$ cat config.mk
export PLATFORM = ihp-sg13g2
export DESIGN_NAME = dense_accumulate_cell
export DESIGN_NICKNAME = d
export VERILOG_FILES = /design/src/rtl/dense_accumulate_cell.sv
export SDC_FILE = /design/constraint.sdc
export NUM_CORES = 1
export LEC_CHECK = 0
export ABC_AREA = 1
export BUFFER_PORTS_ARGS = -buffer_cell sg13g2_buf_1
export CAP_MARGIN = 20
export CORE_UTILIZATION = 55
export DETAILED_ROUTE_END_ITERATION = 10
export GPL_ROUTABILITY_DRIVEN = 0
export PLACE_DENSITY = 0.72
export SLEW_MARGIN = 20
export SYNTH_ARGS = -nofsm -noshare
export SYNTH_HDL_FRONTEND = slang
export SYNTH_SLANG_ARGS = --single-unit
$ cat constraint.sdc
create_clock -name clk -period 4.64 [get_ports clk]
set_input_delay 0.232 -clock clk [delete_from_list [all_inputs] [get_ports clk]]
set_output_delay 0.232 -clock clk [all_outputs]
set_load 0.02 [all_outputs]
$ cat src/rtl/dense_accumulate_cell.sv
// rtl/dense_accumulate_cell.sv - multiply-accumulate cell emitting one dot-product sum per neuron
//
// Purpose: accepts a stream of value/weight terms, sums INPUT_AMOUNT products per
// neuron and emits each neuron's sum with its index; WEIGHT_AMOUNT neurons form a frame.
// Optional feature macro: DENSE_ACCUMULATE_SATURATE_EN (saturating arithmetic;
// default build truncates products and wraps sums).
//
// Ports:
//   clk           single clock, rising edge
//   rst           synchronous active-high reset
//   input_value   unsigned feature operand
//   input_weight  unsigned weight operand
//   input_enable  term valid this cycle
//   input_ready   term can be accepted this cycle (combinational from state)
//   output_index  index of the neuron being emitted
//   output_value  accumulated sum of that neuron
//   output_enable one-cycle pulse per emitted neuron
//   frame_done    pulse coincident with emission of the last neuron index
module dense_accumulate_cell #(
  parameter int DATA_WIDTH    = 32,
  parameter int WEIGHT_AMOUNT = 4,
  parameter int INPUT_AMOUNT  = 8
) (
  input  logic                  clk,
  input  logic                  rst,
  input  logic [DATA_WIDTH-1:0] input_value,
  input  logic [DATA_WIDTH-1:0] input_weight,
  input  logic                  input_enable,
  output logic                  input_ready,
  output logic [DATA_WIDTH-1:0] output_index,
  output logic [DATA_WIDTH-1:0] output_value,
  output logic                  output_enable,
  output logic                  frame_done
);

  localparam int TW = (INPUT_AMOUNT > 1) ? $clog2(INPUT_AMOUNT) : 1;
  localparam logic [TW-1:0]         LAST_TERM   = TW'(INPUT_AMOUNT - 1);
  localparam logic [DATA_WIDTH-1:0] LAST_NEURON = DATA_WIDTH'(WEIGHT_AMOUNT - 1);

  typedef enum logic {ACCUM, EMIT} state_t;

  state_t                state;
  logic [DATA_WIDTH-1:0] accumulator;
  logic [DATA_WIDTH-1:0] neuron_count;
  logic [TW-1:0]         term_count;
  logic [DATA_WIDTH-1:0] product;
  logic [DATA_WIDTH-1:0] sum;
  logic                  accept;

  // Ready is forced low during reset so terms presented then are dropped.
  assign input_ready = (state == ACCUM) && !rst;
  assign accept      = input_enable && input_ready;

`ifdef DENSE_ACCUMULATE_SATURATE_EN
  logic [2*DATA_WIDTH-1:0] full_product;
  logic [DATA_WIDTH:0]     wide_sum;

  assign full_product = {{DATA_WIDTH{1'b0}}, input_value} * {{DATA_WIDTH{1'b0}}, input_weight};
  // Any bit above the data width means the product does not fit: clamp.
  assign product  = (|full_product[2*DATA_WIDTH-1:DATA_WIDTH]) ? '1 : full_product[DATA_WIDTH-1:0];
  assign wide_sum = {1'b0, accumulator} + {1'b0, product};
  // Carry out clamps; an accumulator already at all-ones stays there.
  assign sum      = wide_sum[DATA_WIDTH] ? '1 : wide_sum[DATA_WIDTH-1:0];
`else
  // Same-width multiply keeps only the low DATA_WIDTH bits; sum wraps.
  assign product = input_value * input_weight;
  assign sum     = accumulator + product;
`endif

  always_ff @(posedge clk) begin
    if (rst) begin
      state         <= ACCUM;
      accumulator   <= '0;
      term_count    <= '0;
      neuron_count  <= '0;
      output_index  <= '0;
      output_value  <= '0;
      output_enable <= 1'b0;
      frame_done    <= 1'b0;
    end else begin
      case (state)
        ACCUM: begin
          output_enable <= 1'b0;
          frame_done    <= 1'b0;
          if (accept) begin
            if (term_count == LAST_TERM) begin
              output_value  <= sum;
              output_index  <= neuron_count;
              output_enable <= 1'b1;
              frame_done    <= (neuron_count == LAST_NEURON);
              accumulator   <= '0;
              term_count    <= '0;
              state         <= EMIT;
            end else begin
              accumulator <= sum;
              term_count  <= term_count + TW'(1);
            end
          end
        end
        EMIT: begin
          output_enable <= 1'b0;
          frame_done    <= 1'b0;
          neuron_count  <= (neuron_count == LAST_NEURON) ? '0 : neuron_count + DATA_WIDTH'(1);
          state         <= ACCUM;
        end
        default: state <= ACCUM;
      endcase
    end
  end

endmodule

==> flow_metrics.env, run 1 <==
export IMPL_hold_slack_ps=193.5
export IMPL_yosysSeqAreaShare=0.1406
export IMPL_insertion_delay_ps=280
export IMPL_antenna_left=0
export IMPL_crit_type="input port to register"
export IMPL_via_count=25231
export IMPL_track_usage=0.1096
export IMPL_fin_skew_ps=5.629
export IMPL_rr_worst_depth=31
export IMPL_setup_violations=0
export IMPL_timing_reg2reg_setup_slack_ps=860
export IMPL_fin_crit_sh=0.9021
export IMPL_synth_common_cells="nand2_1 (1,029), inv_1 (483), xnor2_1 (450)"
export IMPL_cpPeakStageDelay_ps=230
export IMPL_r2r_start="accumulator[12]$_SDFFE_PP0P_"
export IMPL_cts_tree="built"
export IMPL_wl_per_cell_um=19.60
export IMPL_hp_class="input port to register"
export IMPL_area_growth_pct=5.881
export IMPL_path_depth=40
export IMPL_path_buf_inv=2
export IMPL_grt_pass1_vias=23831
export IMPL_finish_instance_area_um2=49070
export IMPL_yosys_cell_count_top_type="nand2_1"
export IMPL_cts_buffers=49
export IMPL_synth_seq_cells=133
export IMPL_antennaDiodeCount=0
export IMPL_ys_flop_type="dfrbpq_1"
export IMPL_cp_arrival_ps=4340
export IMPL_worst_path_dominant_cell_family="XOR/XNOR gates"
export IMPL_synth_area_top_cells="nand2_1 (16%), xnor2_1 (14%), dfrbpq_1 (14%), xor2_1 (12%), a21oi_1 (5.8%)"
export IMPL_synth_top_area_cell="nand2_1"
export IMPL_drt_iter0_markers=1201
export IMPL_clkTransAtPathRegs_ps=20
export IMPL_regToRegEndpoint="accumulator[28]$_SDFFE_PP0P_"
export IMPL_drive_above_1_share=0.06457
export IMPL_start_util=0.5564
export IMPL_status="finished with violations"
export IMPL_grt_max_degree=17
export IMPL_max_cap_violations=0
export IMPL_h_tree_depth=5
export IMPL_overflow=0
export IMPL_clock_sinks=133
export IMPL_drv_slew=0
export IMPL_dp_hpwl_mm=77.37
export IMPL_worst_pin_slew_ps=481.3
export IMPL_synth_comb_area_leader="simple AND/OR/NAND/NOR gates"
export IMPL_antenna_found_initial=0
export IMPL_dr_pass1_iters=5
export IMPL_synth_avg_cell_area_um2=10.86
export IMPL_rsz0062_at_grt="false"
export IMPL_synth_cell_types=33
export IMPL_clk_path_buf_depth=3
export IMPL_crit_top_cell="nand2_2"
export IMPL_end_kind="register"
export IMPL_synth_xor_xnor_area_share=0.2606
export IMPL_nets=4648
export IMPL_synth_simple_gate_area_frac=0.3569
export IMPL_yosys_area_top_type_share=0.1612
export IMPL_grt_pass1_wl_mm=144.8
export IMPL_drv_fanout=1
export IMPL_muxShareOfSynthArea=0
export IMPL_tapCellCount=0
export IMPL_violations="max-fanout violations"
export IMPL_fmax_mhz=238.9
export IMPL_placed_area_um2=46810
export IMPL_worstHoldStart="input_enable"
export IMPL_hold_viol_final=0
export IMPL_portBuffers=133
export IMPL_core_um2=83290
export IMPL_synth_warnings=1
export IMPL_die_area_um2=105800
export IMPL_synth_area_um2=46340
export IMPL_worstHoldPathCells=3
export IMPL_synth_cells=4269
export IMPL_crit_fanout=8
export IMPL_hold_path_end="term_count[0]$_SDFFE_PP0P_"
export IMPL_max_slew_margin_rel=0.8081
export IMPL_tns_ps=0
export IMPL_dieHeight_um=325.3
export IMPL_layout_min_cycle_time_ps=4186
export IMPL_routed_wl_mm=89.85
export IMPL_root_buffer="buf_16"
export IMPL_num_rows=76
export IMPL_fp_dieW_um=325.3
export IMPL_cp_required_ps=4800
export IMPL_cp_start_kind="input port"
export IMPL_drc_errors=0
export IMPL_ioPinCount=134
export IMPL_crit_slowest_cell="buf_2"
export IMPL_viasPerCell=5.504
export IMPL_synth_compound_area_share=0.1215
-- worst register-to-register path, delay by kind of cell (launching register included) --
kind | cells | stage delay (ps)
and+or+nand+nor | 20 | 2090
xor gates and xnor gates | 4 | 680
AOI/OAI and AO/OA | 5 | 470
DFF | 1 | 210
buffers and inverters | 2 | 150
-- what timing repair did --
| item | 4_1_cts | 5_1_grt |
|---|---|---|
| setup endpoints to repair | 0 | 4 |
| setup buffers | 0 | 0 |
| endpoints found under the hold margin | 0 | 0 |
| gates resized for setup | 0 | 2 |
| hold buffers | 0 | 0 |
-- kinds of logic after synthesis --
kind of cell | count (synthesis)
AO/OA/AOI/OAI | 583
XOR/XNOR | 832
buffers and inverters | 678
flip-flops | 133
other | 1
AND/OR/NAND/NOR | 2042
-- metrics by stage --
stage,util,setup slack (ps),std cells
after global placement,0.5621,267.9,4530
final,0.5891,454.4,4584
after CTS,0.5891,479.5,4584
after floorplan,-,884.0,4401
after detailed placement,0.5621,178.5,4530
after global routing,0.5891,6.178,4584
-- routing by layer --
metal	GRT usage	wire length (µm)	up-vias
Metal4	0.003290	4686	2
Metal3	0.1538	34160	655
Metal5	0	11	-
Metal1	-	-	13706
Metal2	0.2965	50990	10868
-- worst max-delay path by stage --
| stage | from | to | slack (ps) |
|---|---|---|---|
| after floorplan | input_value[6] | accumulator[31]$_SDFFE_PP0P_ | 880 |
| after global placement | input_value[6] | accumulator[31]$_SDFFE_PP0P_ | 270 |
| after detailed placement | input_weight[7] | accumulator[31]$_SDFFE_PP0P_ | 180 |
| after CTS | input_weight[7] | accumulator[31]$_SDFFE_PP0P_ | 480 |
| after global routing | input_value[2] | output_value[30]$_SDFFE_PP0P_ | 6 |
| final | input_weight[7] | accumulator[31]$_SDFFE_PP0P_ | 450 |
-- cell type report --
cell class	instances	area (µm²)
timing repair buffer	302	2295
sequential	133	6516
inverter	505	2792
multi-input combinational	3457	34250
tie	133	965.3
fill	4962	34220
clock inverter	5	27.22
clock buffer	49	2223
-- cells in the final DEF (no fill, tap or decap), types with 7 or more instances in the layout --
master,synthesis,final
a21o_1,51,51
a21oi_1,298,298
a21oi_2,16,16
a22oi_1,40,40
and2_1,59,59
buf_1,49,273
buf_16,15,49
buf_2,34,23
dfrbpq_1,133,133
inv_1,483,488
inv_2,21,21
nand2_1,1029,1029
nand2_2,147,147
nand2b_1,133,133
nand2b_2,7,7
nand3_1,189,189
nand3b_1,11,11
nor2_1,302,302
nor2_2,16,16
nor2b_1,89,89
nor2b_2,9,9
nor3_1,35,35
nor4_1,7,7
o21ai_1,178,178
tiehi,1,133
xnor2_1,450,450
xor2_1,382,382
-- flip-flops by register name, summed over array words and instances, names as in the netlist --
signal and cells:
output_value 32, accumulator 32, term_count 3, output_index 32, neuron_count 32, state 1
frame_done 1
Power of run 1 is not shown: default switching activity piles up to over one toggle a cycle in this logic, so the estimate is an artifact.
==> run 2: changes to the inputs <==
--- a/config.mk
+++ b/config.mk
@@ -8,10 +8,11 @@
 export ABC_AREA = 1
 export BUFFER_PORTS_ARGS = -buffer_cell sg13g2_buf_1
 export CAP_MARGIN = 20
-export CORE_UTILIZATION = 55
+export CORE_MARGIN = 20
+export CORE_UTILIZATION = 65
 export DETAILED_ROUTE_END_ITERATION = 10
 export GPL_ROUTABILITY_DRIVEN = 0
-export PLACE_DENSITY = 0.72
+export PLACE_DENSITY = 0.83
 export SLEW_MARGIN = 20
 export SYNTH_ARGS = -nofsm -noshare
 export SYNTH_HDL_FRONTEND = slang
==> flow_metrics.env, run 2 (synthesized netlist as in run 1, its figures left out) <==
export IMPL_cpPeakStageDelay_ps=240
export IMPL_drc_errors=0
export IMPL_dp_hpwl_mm=77.90
export IMPL_crit_slowest_cell="buf_1"
export IMPL_worst_pin_slew_ps=394.7
export IMPL_portBuffers=133
export IMPL_insertion_delay_ps=360
export IMPL_dr_pass1_iters=5
export IMPL_h_tree_depth=5
export IMPL_via_count=25902
export IMPL_postCtsSetupBuffers=0
export IMPL_cts_buffers=49
export IMPL_drt_iter0_markers=1322
export IMPL_nets=4651
export IMPL_cts_tree="built"
export IMPL_tapCellCount=0
export IMPL_clock_sinks=133
export IMPL_dp_cells=4533
export IMPL_layout_min_cycle_time_ps=4227
export IMPL_r2r_start="accumulator[11]$_SDFFE_PP0P_"
export IMPL_wl_per_cell_um=19.96
export IMPL_regToRegEndpoint="output_value[30]$_SDFFE_PP0P_"
export IMPL_overflow=0
export IMPL_die_area_um2=94260
export IMPL_hold_slack_ps=103.1
export IMPL_timing_reg2reg_setup_slack_ps=860
export IMPL_grt_pass1_wl_mm=146.3
export IMPL_clkTransAtPathRegs_ps=20
export IMPL_root_buffer="buf_8"
export IMPL_crit_top_cell="nand2_2"
export IMPL_finish_instance_area_um2=48350
export IMPL_routed_wl_mm=91.57
export IMPL_start_util=0.6670
export IMPL_hold_path_end="term_count[0]$_SDFFE_PP0P_"
export IMPL_worstHoldPathCells=3
export IMPL_grt_pass1_vias=24209
export IMPL_antenna_left=0
export IMPL_drv_fanout=1
export IMPL_layout_cells_non_filler=4587
export IMPL_worstHoldStart="input_enable"
export IMPL_crit_fanout=7
export IMPL_cp_arrival_ps=4450
export IMPL_cp_required_ps=4860
export IMPL_rsz0062_at_grt="false"
export IMPL_viasPerCell=5.647
export IMPL_ioPinCount=134
export IMPL_antenna_found_initial=0
export IMPL_cts_hold_repair_buffers=0
export IMPL_fp_dieW_um=307.0
export IMPL_clk_path_buf_depth=3
export IMPL_grt_max_degree=17
export IMPL_hp_class="input port to register"
export IMPL_area_growth_pct=4.338
export IMPL_fin_crit_sh=0.9111
export IMPL_crit_type="input port to register"
export IMPL_end_kind="register"
export IMPL_max_slew_margin_rel=0.8426
export IMPL_track_usage=0.1249
export IMPL_rr_worst_depth=40
export IMPL_num_rows=69
export IMPL_fin_skew_ps=8.582
export IMPL_violations="max-fanout violations"
export IMPL_core_um2=69480
export IMPL_ctsResizeCount=0
export IMPL_antennaDiodeCount=0
export IMPL_cp_start_kind="input port"
export IMPL_final_cell_mix="nand2_1 (1,029), inv_1 (488), xnor2_1 (450), xor2_1 (382), nor2_1 (302)"
export IMPL_drive_above_1_share=0.06322
export IMPL_placed_area_um2=46820
export IMPL_status="finished with violations"
export IMPL_dieHeight_um=307.0
export IMPL_tns_ps=0
export IMPL_fmax_mhz=236.6
export IMPL_setup_violations=0
export IMPL_layout_commonest_cell="nand2_1"
export IMPL_drv_slew=0
export IMPL_max_cap_violations=0
export IMPL_hold_viol_final=0
==> run 2: worst max path at each step <==
stage                     cells past startpoint  slack [ps]       startpoint                             to
after floorplan                              40         880   input_value[6]   accumulator[31]$_SDFFE_PP0P_
after global placement                       41         350  input_value[14]   accumulator[31]$_SDFFE_PP0P_
after detailed placement                     37         180   input_value[7]   accumulator[30]$_SDFFE_PP0P_
after CTS                                    37         520   input_value[7]  output_value[30]$_SDFFE_PP0P_
after global routing                         37          20   input_value[7]  output_value[30]$_SDFFE_PP0P_
final                                        41         410   input_value[7]  output_value[30]$_SDFFE_PP0P_
==> run 2: critical path, delay by kind of cell <==
family / cells / cell delay (ps)
AOI/OAI and AO/OA: 2 / 150
buffers and inverters: 3 / 660
xor gates and xnor gates: 11 / 1590
and+or+nand+nor: 25 / 1820
==> run 2: area by class of cell <==
type | instances | area (µm²)
Inverter | 505 | 2792
Fill cell | 3759 | 21130
Tie cell | 133 | 965.3
Timing Repair Buffer | 305 | 2299
Sequential cell | 133 | 6516
Clock buffer | 49 | 1504
Clock inverter | 5 | 27.22
Multi-Input combinational cell | 3457 | 34250
==> run 2: through the flow <==
step | util | worst slack [ps]
after floorplan | - | 884.0
after global placement | 0.6738 | 354.0
after detailed placement | 0.6738 | 181.2
after CTS | 0.6959 | 523.5
after global routing | 0.6959 | 17.67
final | 0.6959 | 412.7
==> run 2: metal layers <==
metal / part of all wire / wire length (µm) / global-route usage / vias to the layer above
Metal5: 0 / 0 / 0 / -
Metal4: 0.064 / 5858 / 0.004859 / 0
Metal3: 0.39 / 36060 / 0.1796 / 818
Metal2: 0.54 / 49650 / 0.3319 / 11335
Metal1: - / - / - / 13749
Power of run 2 is left out for the same reason.
==> run 3: changes to the inputs <==
--- a/config.mk
+++ b/config.mk
@@ -5,15 +5,13 @@
 export SDC_FILE = /design/constraint.sdc
 export NUM_CORES = 1
 export LEC_CHECK = 0
-export ABC_AREA = 1
 export BUFFER_PORTS_ARGS = -buffer_cell sg13g2_buf_1
 export CAP_MARGIN = 20
 export CORE_MARGIN = 20
 export CORE_UTILIZATION = 65
 export DETAILED_ROUTE_END_ITERATION = 10
 export GPL_ROUTABILITY_DRIVEN = 0
-export PLACE_DENSITY = 0.83
-export SLEW_MARGIN = 20
+export PLACE_DENSITY_LB_ADDON = 0.25
 export SYNTH_ARGS = -nofsm -noshare
 export SYNTH_HDL_FRONTEND = slang
 export SYNTH_SLANG_ARGS = --single-unit
==> flow_metrics.env, run 3 <==
export IMPL_yosysSeqAreaShare=0.1271
export IMPL_synth_area_top_cells="xnor2_1 (22%), dfrbpq_1 (13%), nand2_1 (12%), o21ai_1 (7.5%), xor2_1 (6.7%)"
export IMPL_dr_pass1_iters=5
export IMPL_nets=5639
export IMPL_synth_cells=4526
export IMPL_crit_top_cell="a21oi_2"
export IMPL_synth_area_um2=51250
export IMPL_drt_iter0_markers=2367
export IMPL_routed_wl_mm=124.1
export IMPL_crit_slowest_cell="nor4_2"
export IMPL_wl_per_cell_um=22.25
export IMPL_rsz0062_at_grt="true"
export IMPL_wl_metal3_mm=45.12
export IMPL_synth_cell_types=40
export IMPL_tapCellCount=0
export IMPL_hold_viol_final=0
export IMPL_antennaDiodeCount=0
export IMPL_insertion_delay_ps=330
export IMPL_end_kind="register"
export IMPL_fmax_mhz=198.2
export IMPL_violations="max-fanout violations, negative setup slack"
export IMPL_clock_sinks=133
export IMPL_die_area_um2=102900
export IMPL_hp_class="register to register"
export IMPL_antenna_found_initial=0
export IMPL_drive_above_1_share=0.04682
export IMPL_drc_errors=0
export IMPL_via_count=33160
export IMPL_layout_min_cycle_time_ps=5046
export IMPL_crit_fanout=8
export IMPL_multi_input_comb_area_um2=39950
export IMPL_ys_flop_type="dfrbpq_1"
export IMPL_synth_seq_cells=133
export IMPL_filler_cell_count=3547
export IMPL_cp_arrival_ps=5230
export IMPL_layout_commonest_cell="buf_1"
export IMPL_crit_type="input port to register"
export IMPL_synth_common_cells="nand2_1 (859), xnor2_1 (788), o21ai_1 (423)"
export IMPL_dieHeight_um=320.8
export IMPL_status="finished with violations"
export IMPL_core_um2=77350
export IMPL_clkTransAtPathRegs_ps=20
export IMPL_setup_slack_ps=-405.6
export IMPL_worst_pin_slew_ps=408.3
export IMPL_area_growth_pct=19.03
export IMPL_start_util=0.6626
export IMPL_synth_warnings=1
export IMPL_grt_pass1_vias=30395
export IMPL_max_slew_margin_rel=0.8372
export IMPL_cp_required_ps=4820
export IMPL_drv_slew=0
export IMPL_track_usage=0.1546
export IMPL_setup_violations=12
export IMPL_dp_hpwl_mm=97.55
export IMPL_yosys_cell_count_top_type="nand2_1"
export IMPL_grt_max_degree=17
export IMPL_clk_path_buf_depth=3
export IMPL_yosys_area_top_type_share=0.2232
export IMPL_ioPinCount=134
export IMPL_max_cap_violations=0
export IMPL_wl_metal2_mm=62.96
export IMPL_antenna_left=0
export IMPL_synth_top_area_cell="xnor2_1"
export IMPL_fin_crit_sh=1.087
export IMPL_tns_ps=-2840
export IMPL_cpPeakStageDelay_ps=230
export IMPL_drv_fanout=1
export IMPL_h_tree_depth=5
export IMPL_final_cell_mix="buf_1 (1,114), nand2_1 (855), xnor2_1 (788), o21ai_1 (423), nor2_1 (336)"
export IMPL_cts_buffers=49
export IMPL_overflow=0
export IMPL_routed_wl_metal4_mm=15.90
export IMPL_fin_skew_ps=40.56
export IMPL_regArea_um2=6517
export IMPL_root_buffer="buf_16"
export IMPL_fp_dieW_um=320.8
export IMPL_cp_start_kind="input port"
export IMPL_portBuffers=133
export IMPL_viasPerCell=5.948
export IMPL_num_rows=73
export IMPL_grt_pass1_wl_mm=194.3
export IMPL_cts_tree="built"
export IMPL_synth_avg_cell_area_um2=11.32
## run 3: cell count changes after synthesis, sizes merged, moves of 123 or more
cell / before / now
buf: 173 / 419
nand3: 189 / 60
xnor2: 450 / 788
xor2: 382 / 237
o21ai: 178 / 423
inv: 505 / 108
or2: 5 / 128
nand2: 1176 / 864
## run 3: path summary, 6_finish.rpt
path / end / cells past startpoint / start / slack (ps)
setup reg to reg: accumulator[31]$_SDFFE_PP0P_ / 37 / accumulator[0]$_SDFFE_PP0P_ / -130
hold / removal: output_index[6]$_SDFFE_PP0P_ / 2 / output_index[6]$_SDFFE_PP0P_ / 290
hold reg to reg: output_index[6]$_SDFFE_PP0P_ / 2 / output_index[6]$_SDFFE_PP0P_ / 290
setup / recovery: accumulator[31]$_SDFFE_PP0P_ / 43 / input_value[2] / -410
## run 3: final cells by class
type	count	area share
repair buffers	1282	0.1758
clock inverters	5	0.0004461
clock buffers	49	0.03643
multi-input cells	3865	0.6549
flip-flops and latches	133	0.1068
inverters	108	0.009814
tie cells	133	0.01582
## run 3: cell families (layout without fill, tap and decap cells)
kind of cell,Yosys count,in the layout,synth area share
muxes,25,25,0.008886
and+or+nand+nor,1957,1957,0.3141
AOI/OAI and AO/OA,858,858,0.1638
xor gates and xnor gates,1025,1025,0.2903
buffers and inverters,527,1444,0.09566
DFF,133,133,0.1271
other,1,133,0.0001416
## run 3: stage by stage
step | hold slack (ps) | std cells | area, µm² | utilization | setup slack, ps
2_1_floorplan | 282.7 | 4658 | 52300 | - | -183.4
3_3_place_gp | 286.7 | 5486 | 58370 | 0.7547 | -260.9
3_5_place_dp | 287.2 | 5486 | 58370 | 0.7547 | -380.4
4_1_cts | 172.0 | 5554 | 60760 | 0.7855 | -9.061
5_1_grt | 163.6 | 5575 | 61010 | 0.7887 | -545.3
6_report | 291.6 | 5575 | 61010 | 0.7887 | -405.6
## run 3: per-layer routing
layer   share of wire  global-route usage  vias up
Metal1              -                   -    16659
Metal2           0.51              0.4147    14546
Metal3           0.36              0.2023     1935
Metal4           0.13             0.02711       20
Metal5        0.00065                   0        -
## run 3: timing repair
| action | CTS | global route |
|---|---|---|
| hold endpoints to repair | 0 | 0 |
| setup buffers | 14 | 32 |
| gates resized for setup | 3 | 19 |
| endpoints found under the setup margin | 6 | 16 |
| pin swaps | 4 | 74 |
| hold buffers | 0 | 0 |
## run 3: critical path, delay by kind of cell
kind	cells	cell delay (ps)
xor+xnor	1	120
compound gates	22	2450
buf+inv	10	1120
simple gates	10	1310
Power of run 3 is left out for the same reason.
